===== src/rtl/chg_pkg.sv =====
// Shared types and constants for the change payout controller.
package chg_pkg;

  localparam int AMT_W_DEF       = 4;
  localparam int STOCK_W_DEF     = 4;
  localparam int INIT_STOCK_DEF  = 4;
  localparam int ACK_TIMEOUT_DEF = 8;

  // Coin face values, in 1-unit steps.
  localparam int COIN_2 = 2;
  localparam int COIN_1 = 1;

  typedef enum logic [2:0] {
    ST_IDLE   = 3'd0,
    ST_SELECT = 3'd1,
    ST_EJECT  = 3'd2,
    ST_DONE   = 3'd3,
    ST_FAULT  = 3'd4
  } chg_state_e;

endpackage


===== src/rtl/chg_stock_cnt.sv =====
// Per-chute coin stock: saturating up/down counter, loaded with INIT on reset.
// A simultaneous increment and decrement cancel out.
module chg_stock_cnt
  import chg_pkg::*;
#(
  parameter int W    = STOCK_W_DEF,
  parameter int INIT = INIT_STOCK_DEF
) (
  input  logic         clk,
  input  logic         rst,
  input  logic         i_inc,
  input  logic         i_dec,
  output logic [W-1:0] o_cnt
);

  localparam logic [W-1:0] CNT_MAX = '1;

  logic [W-1:0] r_cnt;

  // Stock register: refill adds, payout removes, clamped at both ends.
  always_ff @(posedge clk or negedge rst) begin
    if (!rst) begin
      r_cnt <= W'(INIT);
    end else if (i_inc && !i_dec) begin
      if (r_cnt != CNT_MAX) r_cnt <= r_cnt + W'(1);
    end else if (i_dec && !i_inc) begin
      if (r_cnt != '0) r_cnt <= r_cnt - W'(1);
    end
  end

  assign o_cnt = r_cnt;

endmodule


===== src/rtl/chg_payout.sv =====
// Change payout controller: takes one change amount per transaction and pays it
// greedily as 2-unit then 1-unit coins over a level request / ack handshake.
// Optional build macro: CHG_TIMEOUT_EN adds an ack timeout that parks the
// controller in a sticky FAULT state until reset.
//
// state  | meaning
// IDLE   | ready for a new amount
// SELECT | pick the next coin from remainder and stock (one cycle)
// EJECT  | request held on one chute until the hopper acks
// DONE   | one-cycle done pulse with the unpaid remainder
// FAULT  | hopper stopped acking; left only by reset
module chg_payout
  import chg_pkg::*;
#(
  parameter int AMT_W       = AMT_W_DEF,
  parameter int STOCK_W     = STOCK_W_DEF,
  parameter int INIT_STOCK  = INIT_STOCK_DEF,
  parameter int ACK_TIMEOUT = ACK_TIMEOUT_DEF
) (
  input  logic               clk,
  input  logic               rst,
  input  logic               chg_valid,
  input  logic [AMT_W-1:0]   chg_amt,
  output logic               chg_ready,
  output logic               o_2,
  output logic               o_1,
  input  logic               coin_ack,
  input  logic               refill_2,
  input  logic               refill_1,
  output logic [STOCK_W-1:0] stock_2,
  output logic [STOCK_W-1:0] stock_1,
  output logic               busy,
  output logic               done,
  output logic [AMT_W-1:0]   short,
  output logic               fault
);

  chg_state_e r_state;
  chg_state_e w_next;

  logic [AMT_W-1:0]   r_rem;
  logic               r_sel2;
  logic               r_o2;
  logic               r_o1;
  logic               r_done;
  logic [AMT_W-1:0]   r_short;
  logic               r_ready;
  logic               r_busy;

  logic               w_o2_d;
  logic               w_o1_d;
  logic               w_done_d;
  logic [AMT_W-1:0]   w_short_d;
  logic               w_ready_d;
  logic               w_busy_d;

  logic               w_sel2;
  logic               w_sel1;
  logic               w_ack;
  logic               w_tmo;
  logic               w_dec2;
  logic               w_dec1;
  logic [STOCK_W-1:0] w_stock_2;
  logic [STOCK_W-1:0] w_stock_1;

  // Greedy pick: a 2-unit coin whenever it fits and is stocked, else a 1-unit coin.
  assign w_sel2 = (r_rem >= AMT_W'(COIN_2)) && (w_stock_2 != '0);
  assign w_sel1 = !w_sel2 && (r_rem >= AMT_W'(COIN_1)) && (w_stock_1 != '0);

  // An ack only counts while a request is actually on the wire.
  assign w_ack  = (r_state == ST_EJECT) && coin_ack && (r_o2 || r_o1);
  assign w_dec2 = w_ack && r_o2;
  assign w_dec1 = w_ack && r_o1;

`ifdef CHG_TIMEOUT_EN
  localparam int TMO_W = (ACK_TIMEOUT > 1) ? $clog2(ACK_TIMEOUT) : 1;

  logic [TMO_W-1:0] r_tmo_cnt;
  logic             r_fault;

  // Ack timer: loaded on entry to EJECT, counts down each EJECT cycle.
  always_ff @(posedge clk or negedge rst) begin
    if (!rst) begin
      r_tmo_cnt <= '0;
    end else if ((r_state == ST_SELECT) && (w_next == ST_EJECT)) begin
      r_tmo_cnt <= TMO_W'(ACK_TIMEOUT - 1);
    end else if ((r_state == ST_EJECT) && (r_tmo_cnt != '0)) begin
      r_tmo_cnt <= r_tmo_cnt - TMO_W'(1);
    end
  end

  assign w_tmo = (r_state == ST_EJECT) && (r_tmo_cnt == '0) && !w_ack;

  // Sticky fault flag, raised on the edge that enters FAULT.
  always_ff @(posedge clk or negedge rst) begin
    if (!rst) begin
      r_fault <= 1'b0;
    end else if (w_next == ST_FAULT) begin
      r_fault <= 1'b1;
    end
  end

  assign fault = r_fault;
`else
  assign w_tmo = 1'b0;
  assign fault = 1'b0;

  // ACK_TIMEOUT has no effect in this build; an empty check keeps it referenced.
  if (ACK_TIMEOUT < 1) begin : g_tmo_unused
  end
`endif

  // State register.
  always_ff @(posedge clk or negedge rst) begin
    if (!rst) r_state <= ST_IDLE;
    else      r_state <= w_next;
  end

  // Next state and the values the output registers take on the next edge.
  always_comb begin
    w_next    = r_state;
    w_o2_d    = 1'b0;
    w_o1_d    = 1'b0;
    w_done_d  = 1'b0;
    w_short_d = '0;
    case (r_state)
      ST_IDLE: begin
        if (chg_valid && r_ready) w_next = ST_SELECT;
      end
      ST_SELECT: begin
        w_next = (w_sel2 || w_sel1) ? ST_EJECT : ST_DONE;
      end
      ST_EJECT: begin
        if (w_ack) begin
          w_next = ST_SELECT;
        end else if (w_tmo) begin
          w_next = ST_FAULT;
        end else begin
          w_o2_d = r_sel2;
          w_o1_d = !r_sel2;
        end
      end
      ST_DONE: begin
        w_next    = ST_IDLE;
        w_done_d  = 1'b1;
        w_short_d = r_rem;
      end
      ST_FAULT: begin
        w_next = ST_FAULT;
      end
      default: begin
        w_next = ST_IDLE;
      end
    endcase
    // Ready only once IDLE has been held for a full cycle, so it never overlaps done.
    w_ready_d = (r_state == ST_IDLE) && (w_next == ST_IDLE);
    w_busy_d  = !w_ready_d;
  end

  // Remainder and chute choice for the coin in flight.
  always_ff @(posedge clk or negedge rst) begin
    if (!rst) begin
      r_rem  <= '0;
      r_sel2 <= 1'b0;
    end else begin
      if ((r_state == ST_IDLE) && (w_next == ST_SELECT)) begin
        r_rem <= chg_amt;
      end else if (w_ack) begin
        r_rem <= r_rem - (r_o2 ? AMT_W'(COIN_2) : AMT_W'(COIN_1));
      end
      if (r_state == ST_SELECT) r_sel2 <= w_sel2;
    end
  end

  // Output registers.
  always_ff @(posedge clk or negedge rst) begin
    if (!rst) begin
      r_o2    <= 1'b0;
      r_o1    <= 1'b0;
      r_done  <= 1'b0;
      r_short <= '0;
      r_ready <= 1'b1;
      r_busy  <= 1'b0;
    end else begin
      r_o2    <= w_o2_d;
      r_o1    <= w_o1_d;
      r_done  <= w_done_d;
      r_short <= w_short_d;
      r_ready <= w_ready_d;
      r_busy  <= w_busy_d;
    end
  end

  chg_stock_cnt #(
    .W    (STOCK_W),
    .INIT (INIT_STOCK)
  ) u_stock_2 (
    .clk   (clk),
    .rst   (rst),
    .i_inc (refill_2),
    .i_dec (w_dec2),
    .o_cnt (w_stock_2)
  );

  chg_stock_cnt #(
    .W    (STOCK_W),
    .INIT (INIT_STOCK)
  ) u_stock_1 (
    .clk   (clk),
    .rst   (rst),
    .i_inc (refill_1),
    .i_dec (w_dec1),
    .o_cnt (w_stock_1)
  );

  assign o_2       = r_o2;
  assign o_1       = r_o1;
  assign done      = r_done;
  assign short     = r_short;
  assign chg_ready = r_ready;
  assign busy      = r_busy;
  assign stock_2   = w_stock_2;
  assign stock_1   = w_stock_1;

endmodule


===== config.mk =====
export PLATFORM = asap7
export DESIGN_NAME = chg_payout
export DESIGN_NICKNAME = d
export VERILOG_FILES = /design/src/rtl/chg_pkg.sv /design/src/rtl/chg_stock_cnt.sv /design/src/rtl/chg_payout.sv
export SDC_FILE = /design/constraint.sdc
export NUM_CORES = 1
export LEC_CHECK = 0
export BUFFER_PORTS_ARGS = -buffer_cell BUFx2_ASAP7_75t_R
export CORE_MARGIN = 1
export CORE_UTILIZATION = 50
export CORNER = TC
export DETAILED_ROUTE_END_ITERATION = 8
export GPL_ROUTABILITY_DRIVEN = 1
export PLACE_DENSITY = 0.77
export SYNTH_ARGS = -nofsm -noshare
export SYNTH_HDL_FRONTEND = slang
export SYNTH_SLANG_ARGS = --single-unit

===== constraint.sdc =====
# times in ps, capacitances in fF
create_clock -name clk -period 300 [get_ports clk]
set_input_delay 30 -clock clk [delete_from_list [all_inputs] [get_ports clk]]
set_output_delay 30 -clock clk [all_outputs]
set_load 0.5 [all_outputs]

Yosys cells after proc, flatten, opt, wreduce, memory -nomap -nowiden
Index checks and enable logic that the tools add are counted.

cells by class
  bitwise operators = 0
  order comparisons = 2
  reduce and logical (&&, ||, !) cells = 34
  div/mod/pow operators = 0
  eq/ne operators = 9
  mux-type cells = 21
  multiply operators = 0
  shifts and indexed selects = 0
  add/subtract/negate cells = 5

operators by type and width
  operator                                                            count
  2-to-1 mux 4 bit                                                    11
  logical AND 1 bit                                                   14
  one-hot mux 3 bit (4 select lines)                                  1
  nonzero test 2 bit                                                  5
  adder 4 x 1 -> 4 bit (second input constant)                        2
  != test 4 bit (second input constant)                               2
  nonzero test 4 bit                                                  2
  subtractor 4 x 1 -> 4 bit (second input constant)                   2
  zero test 1 bit                                                     7
  equality test 3 x 1 -> 1 bit (second input constant)                2
  equality test 3 x 2 -> 1 bit (second input constant)                2
  zero test 3 bit                                                     2
  2-to-1 mux 1 bit                                                    6
  2-to-1 mux 3 bit                                                    2
  AND reduction 3 bit                                                 2
  greater-or-equal comparator 4 x 1 -> 1 bit (second input constant)  1
  greater-or-equal comparator 4 x 2 -> 1 bit (second input constant)  1
  != test 2 bit (second input constant)                               2
  subtractor 4 x 2 -> 4 bit                                           1
  equality test 3 bit (second input constant)                         1
  logical OR 1 bit                                                    2
  2-to-1 mux 2 bit                                                    1

word-level totals
  RAM bits = 0
  memories = 0
  bits in latches = 0
  output and inout port bits = 18
  input bits = 10
  register bits after elaboration = 25
  ROM bits = 0

Longest topological paths before layout
Gate-level depths: netlist of run 1.

  depth in word-level cells = 11
  mapped depth = 9

Cells and area by module
A second synthesis of run 1 with hierarchy kept.

unflattened totals
  cells, all modules = 142
  area total of the unflattened synthesis = 19.989 um^2

by module, submodules not included
  module         sequential area each (um^2)  instances  cells each  area each (um^2)
  chg_payout     6.444                        1          84          12.262
  chg_stock_cnt  1.516                        2          29          3.864

Worst setup path before layout of run 1
No wires, ideal clock.

  path kind = reg2reg
  start = register r_state[2]
  end = register u_stock_2.r_cnt[2], in the netlist u_stock_2.o_cnt[2]
  slack = -5.4 ps
  stages on the path, launching flop included = 9
  data required time = 272.1 ps
  buffers on the path = 0
  library setup time = 27.9 ps
  arrival time = 277.4 ps
  cell sequence = DFFASRHQNx1 -> NAND2x2 -> OR4x2 -> NAND2x2 -> FAx1 -> INVx1 -> AND4x1 -> AO21x1 -> XNOR2x1

between the ends
  longest elaborated chain between the ends = 8

RTL lines
  item                                                                         RTL line             source
  start, declared                                                              chg_payout.sv:38     chg_state_e r_state;
  start signal, assigned                                                       chg_payout.sv:116    else r_state <= w_next;
  equality test 3 x 2 -> 1 bit (*)                                             chg_payout.sv:71     assign w_ack = (r_state == ST_EJECT) && coin_ack && (r_o2 || r_o1);
  logical AND 1 bit (*) (2 in a row)                                           chg_payout.sv:71
  logical AND 1 bit (*)                                                        chg_payout.sv:72     assign w_dec2 = w_ack && r_o2;
  zero test 1 bit                                                              chg_stock_cnt.sv:24  end else if (i_inc && !i_dec) begin
  logical AND 1 bit                                                            chg_stock_cnt.sv:24
  != test 2 bit (no source line) / nonzero test 2 bit (equally long branches)  --
  AND reduction 3 bit (no source line)                                         --
  end signal, assigned                                                         chg_stock_cnt.sv:23  r_cnt <= W'(INIT);
  end signal, assigned                                                         chg_stock_cnt.sv:25  if (r_cnt != CNT_MAX) r_cnt <= r_cnt + W'(1);
  end signal, assigned                                                         chg_stock_cnt.sv:27  if (r_cnt != '0) r_cnt <= r_cnt - W'(1);
  end, declared                                                                chg_stock_cnt.sv:18  logic [W-1:0] r_cnt;

Every way passes the cells marked *; elsewhere a longest branch is shown, timed or not.
A chain may end at the register's enable or synchronous reset.

Final worst setup path of run 1
  start = register r_state[0]
  end = register u_stock_2.r_cnt[2], in the netlist u_stock_2.o_cnt[2]

Same word-level chain as after synthesis.

==> flow_summary.json, run 1 <==
{
  "syn2layout_area_growth_pct": 26.1,
  "crit_fanout": 5,
  "clock-sinks": 25,
  "drive_gt1_share_pct": 35.3,
  "min_period_ps": 295,
  "die_x_um": 8.33,
  "max_slew_margin_pct": 64.7,
  "h-tree-depth": 1,
  "routed_wl_um": 372,
  "start_util_pct": 51.6,
  "core_area_um2": 38.9,
  "dpl_cell_area_um2": 24.6,
  "critPathKind": "reg2reg",
  "required_ps": 331,
  "max-clock-path-buffers": 2,
  "crit_path_start": "r_state[0]",
  "synthDistinctLibCells": 29,
  "cts_buffers": 3,
  "post-route-period-util_pct": 98.4,
  "end_kind": "register",
  "detail_route.vias_per_cell": 5.78,
  "power_uw": 434,
  "cts_tree": "built",
  "skew_ps": 5.22,
  "grt_max_degree": 26,
  "cp-start-kind": "register",
  "final_hold_viol_count": 0,
  "avgSynthCellArea_um2": 0.144,
  "power_density_nw_per_um2": 17200,
  "synth_top_area_share_pct": 47.2,
  "max_freq_mhz": 3390,
  "synth_area_leader_cell": "DFFASRHQNx1",
  "dr.pass1.iters": 3,
  "worst_slew_pin_slew_ps": 113,
  "row_count": 23,
  "crit_arrival_ps": 326,
  "slew_violations": 0,
  "num-nets-final": 214,
  "overflow": 0,
  "setup_violations": 0,
  "root_buffer": "BUFx2",
  "synth-seq-cells": 25,
  "yosysSeqAreaShare_pct": 47.2,
  "reg2reg_from": "r_state[0]",
  "fillCellCount": 212,
  "synthesis.area_um2": 20.1,
  "wire_per_inst_um": 1.51,
  "antenna_cells": 0,
  "insertion_delay_ps": 50,
  "syn-instance-count": 139,
  "rsz0062_at_grt": "yes",
  "power.leakage_nw": 16.9,
  "clkTransAtPathRegs_ps": 41,
  "io_buffers": 26,
  "die_h_um": 8.33,
  "grt_use_total_pct": 6.86,
  "ioPinCount": 28,
  "yosys_warnings": 1,
  "hold_class": "in2async",
  "postRouteAntennaNets": 0,
  "drc": 0,
  "routabilityCongestion": 0.488,
  "ys_top_cells_by_area": "DFFASRHQNx1 (47%), INVx1 (5.9%), NOR2x1 (4.4%)",
  "vias": 1427,
  "fin_area_um2": 25.3,
  "die_area_um2": 69.5,
  "place_hpwl_um": 297,
  "status": "complete, no violations",
  "initialDrtViolationCount": 25,
  "reg2regPathDepth": 8,
  "cap_violations": 0,
  "grt_pass1_wl_um": 587,
  "grt_pass1_vias": 1364,
  "vdd_drop_max_v": 0.00466
}
[state kept, by name, summed over array words and instances, names as in the netlist]
signal           flops
u_stock_2.o_cnt      4
short                4
o_1                  1
u_stock_1.o_cnt      4
r_state              3
busy                 1
chg_ready            1
r_sel2               1
o_2                  1
done                 1
r_rem                4
[Yosys cell counts]
master	count
AND4x1	6
XNOR2x2	5
OA211x2	1
NAND2x1	3
AOI211x1	1
FAx1	2
TIEHIx1	1
NOR2x1	10
OR5x1	2
OR4x1	2
OR2x2	4
AO21x2	1
AND3x1	6
DFFASRHQNx1	25
OR4x2	3
NAND2x2	3
XNOR2x1	3
OR3x1	2
AND5x1	4
OA22x2	2
OA21x2	3
OAI21x1	1
BUFx2	2
AO21x1	8
AND2x2	8
TIELOx1	1
BUFx6f	1
INVx1	27
OAI22x1	2
[layer usage]
metal  track usage (%)  wire (um)  vias up
M7                   0          0        -
M3                15.6        205       75
M1                   -          -      549
M2                12.8        111      784
M5                2.80         16        0
M6                   0          0        0
M4                2.06         37       19
[path summary, 6_finish.rpt]
kind                                       to  slack, ps
max in group asynchronous           chg_ready        235
min in group clk                     r_rem[2]         10
setup / recovery           u_stock_2.o_cnt[2]          5
setup reg to reg           u_stock_2.o_cnt[2]          5
hold / removal             u_stock_2.o_cnt[1]          4
hold reg to reg            u_stock_2.o_cnt[3]         61
[timing repair]
action,CTS,global route
setup endpoints to repair,0,2
resized for setup,0,0
setup buffers,0,4
hold buffers,1,0
hold endpoints to repair,22,0
[cells in the final DEF (no fill, tap or decap), types with 3 or more instances in the layout]
cell         netlist  final
OR4x2              3      3
OR2x2              4      4
XNOR2x1            3      3
BUFx3              0     10
AND2x2             8      8
TIEHIx1            1     25
AND4x1             6      6
AND5x1             4      4
NAND2x2            3      3
AO21x1             8      8
AND3x1             6      6
NAND2x1            3      3
BUFx2              2     31
NOR2x1            10     10
XNOR2x2            5      5
INVx1             27     27
DFFASRHQNx1       25     25
OA21x2             3      3
[logic make-up (layout without fill, tap and decap cells)]
kind of cell	after synthesis	after routing	share of synthesized area [%]
fa+ha+maj	2	2	2.03
simple gates	53	53	25.9
flops	25	25	47.2
other cells	2	26	0.436
xor+xnor	8	8	6.61
buf+inv	30	68	7.34
compound gates	19	19	10.5
[power by group]
part | internal, mW | switching (mW) | leakage [nW]
logic | 0.119 | 0.102 | 12.4
registers | 0.136 | 0.0356 | 4.21
clock network | 0.0137 | 0.0282 | 0.273
total | 0.268 | 0.166 | 16.9
[critical path, cell delays in order (launching register included)]
cell         delay (ps)
DFFASRHQNx1          75
NAND2x2              18
OR4x2                54
NAND2x2              18
FAx1                 20
INVx1                19
AND4x1               31
AO21x1               20
XNOR2x1              22
[per-stage QoR]
| stage | worst slack [ps] | TNS [ps] | instances | hold WS [ps] | utilization, % |
|---|---|---|---|---|---|
| finish | 4.70 | 0 | 247 | 4.44 | 65.0 |
| global route | -6.62 | -6.62 | 247 | 5.92 | 65.0 |
| CTS | 0.297 | 0 | 243 | 5.10 | 64.1 |
| detailed placement | 2.00 | 0 | 238 | 51.9 | 63.2 |
| global placement | 11.4 | 0 | 238 | 51.3 | 63.2 |
| floorplan | -0.533 | -1.07 | 163 | 3.33 | - |
[final cells by class]
type / instances / area, um^2 / share of cell area, %
multi-input combinational: 82 / 9.03 / 35.7
inverter: 27 / 1.18 / 4.67
tie: 26 / 1.14 / 4.50
clock buffer: 4 / 0.292 / 1.15
sequential: 25 / 9.48 / 37.5
timing repair buffer: 37 / 2.84 / 11.2
tap: 46 / 1.34 / 5.30
No activity file was read; power rests on OpenSTA's default activity.
==> run 2: changes to the inputs <==
- CORE_UTILIZATION: 50 -> 32
- PLACE_DENSITY: 0.77 -> not set
==> run 2 against run 1 <==
Effect of this change:
- register-to-register slack gained 3 ps
- worst setup slack gained 3.4 ps
- hold slack lost 2.5 ps
- final area grew 1.8%
- critical endpoint unchanged
- largest cell class unchanged
- highest routed layer unchanged
==> flow_summary.json, run 2 (same netlist as run 1, synthesis figures left out) <==
{
  "required_ps": 335,
  "ioPinCount": 28,
  "end_kind": "register",
  "finish.utilization_pct": 41.7,
  "final_common_cell": "BUFx2",
  "p_int_uw": 268,
  "setup_violations": 0,
  "hold_class": "in2async",
  "place_hpwl_um": 273,
  "min_period_ps": 292,
  "grt_pass1_wl_um": 579,
  "wire_per_inst_um": 1.34,
  "num-nets-final": 215,
  "routed_wl_um": 349,
  "cts_resized": 0,
  "routabilityCongestion": 0.492,
  "pwr-share-seq_pct": 38.8,
  "antenna_cells": 0,
  "worst_path_dominant_cell_family": "simple AND/OR/NAND/NOR gates",
  "final_hold_viol_count": 0,
  "die_h_um": 9.92,
  "grt_use_total_pct": 4.58,
  "grt_max_degree": 26,
  "max_slew_margin_pct": 64.0,
  "power.leakage_nw": 17.1,
  "crit_top_cell": "NAND2x2",
  "worst_slew_pin_slew_ps": 115,
  "fin_area_um2": 25.7,
  "postRouteAntennaNets": 0,
  "route.m4.wl_um": 27,
  "max-clock-path-buffers": 2,
  "drive_gt1_share_pct": 35.6,
  "layout.cells.most_common_list": "BUFx2 (30), INVx1 (27), DFFASRHQNx1 (25), TIEHIx1 (25), BUFx3 (11)",
  "overflow": 0,
  "skew_ps": 5.10,
  "slew_violations": 0,
  "dpl_cell_area_um2": 25.0,
  "row_count": 29,
  "core_area_um2": 61.7,
  "p_clk_share_pct": 10.2,
  "drc": 0,
  "cp-start-kind": "register",
  "initialDrtViolationCount": 36,
  "p_sw_uw": 166,
  "rsz0062_at_grt": "yes",
  "dr.pass1.iters": 2,
  "crit_buf_inv": 1,
  "path_cells": "NAND2x2 -> OR4x2 -> NAND2x2 -> FAx1 -> INVx1 -> AND4x1 -> AO21x1 -> XNOR2x1",
  "clkTransAtPathRegs_ps": 47,
  "cts_buffers": 3,
  "cap_violations": 0,
  "comb_power_share_pct": 51.0,
  "routed.top_layer": "M5",
  "crit_fanout": 4,
  "die_x_um": 9.92,
  "h-tree-depth": 1,
  "cpPeakStageDelay_ps": 76,
  "slowest_stage": "DFFASRHQNx1",
  "max_freq_mhz": 3430,
  "grt_pass1_vias": 1335,
  "switching_share_pct": 38.2,
  "wl_m2_um": 139,
  "cts_tree": "built",
  "root_buffer": "BUFx2",
  "io_buffers": 26,
  "start_util_pct": 32.5,
  "vdd_drop_max_v": 0.00265,
  "status": "complete, no violations",
  "critPathKind": "reg2reg",
  "die_area_um2": 98.3,
  "detail_route.vias_per_cell": 5.38,
  "power_density_nw_per_um2": 16900,
  "insertion_delay_ps": 52,
  "clock-sinks": 25,
  "wl_m3_um": 164,
  "crit_arrival_ps": 327,
  "vias": 1400,
  "post-route-period-util_pct": 97.3,
  "syn2layout_area_growth_pct": 28.3
}
==> run 2: cell count changes in the layout (fill, tap and decap cells not counted) <==
| cell | delta |
|---|---|
| BUFx2 | -1 |
| BUFx3 | +1 |
| INVx4 | +1 |
==> run 2: worst register-to-register path, delay by kind of cell (launching register included) <==
| family | cells | stage delay, ps |
|---|---|---|
| simple gates | 4 | 119 |
| compound gates | 1 | 20 |
| flops | 1 | 76 |
| buf+inv | 1 | 18 |
| xor+xnor | 1 | 22 |
| fa+ha+maj | 1 | 19 |
==> run 2: final timing paths <==
check | start | to | slack (ps) | depth (start not counted)
min | rst | short[2] | 2 | 2
max | r_state[2] | u_stock_2.o_cnt[2] | 8 | 8
max in group asynchronous | rst | u_stock_1.o_cnt[2] | 238 | 2
min reg2reg | u_stock_1.o_cnt[1] | u_stock_1.o_cnt[3] | 62 | 1
min in group clk | chg_amt[2] | r_rem[2] | 5 | 3
max reg2reg | r_state[2] | u_stock_2.o_cnt[2] | 8 | 8
==> run 2: repair_timing <==
item | CTS | global route
hold buffers | 1 | 0
endpoints found under the hold margin | 22 | 0
setup buffers | 0 | 4
endpoints found under the setup margin | 0 | 2
==> run 2: stage by stage <==
stage | power, mW | setup TNS, ps | worst slack [ps] | hold slack [ps] | instances
after detailed placement | 0.388 | 0 | 9.65 | 52.9 | 251
after global placement | 0.387 | 0 | 13.7 | 52.9 | 251
after global routing | 0.454 | -3.06 | -3.06 | 1.68 | 260
after CTS | 0.431 | 0 | 3.62 | 2.95 | 256
after floorplan | 0.333 | -1.07 | -0.533 | 3.33 | 163
final | 0.434 | 0 | 8.15 | 1.92 | 260
==> run 2: final cells by class <==
cell class | instances | area [um^2]
sequential | 25 | 9.48
clock buffer | 3 | 0.219
multi-input combinational | 82 | 9.03
clock inverter | 1 | 0.0875
tie | 26 | 1.14
inverter | 27 | 1.18
timing repair buffer | 38 | 2.93
tap | 58 | 1.69
fill | 357 | 36.0
==> run 2: per-layer routing <==
layer  vias up  track usage (%)
M2         773             9.79
M5           0             2.03
M3          58             9.22
M1         550                -
M6           0                0
M4          19             1.41
M7           -                0
==> run 2: power groups by stage <==
stage / sequential [mW] / combinational [mW] / clock, mW
2_1_floorplan: 0.173 / 0.161 / 0
3_3_place_gp: 0.172 / 0.215 / 0
3_5_place_dp: 0.172 / 0.215 / 0
4_1_cts: 0.169 / 0.216 / 0.0457
5_1_grt: 0.171 / 0.234 / 0.0485
6_report: 0.168 / 0.222 / 0.0443
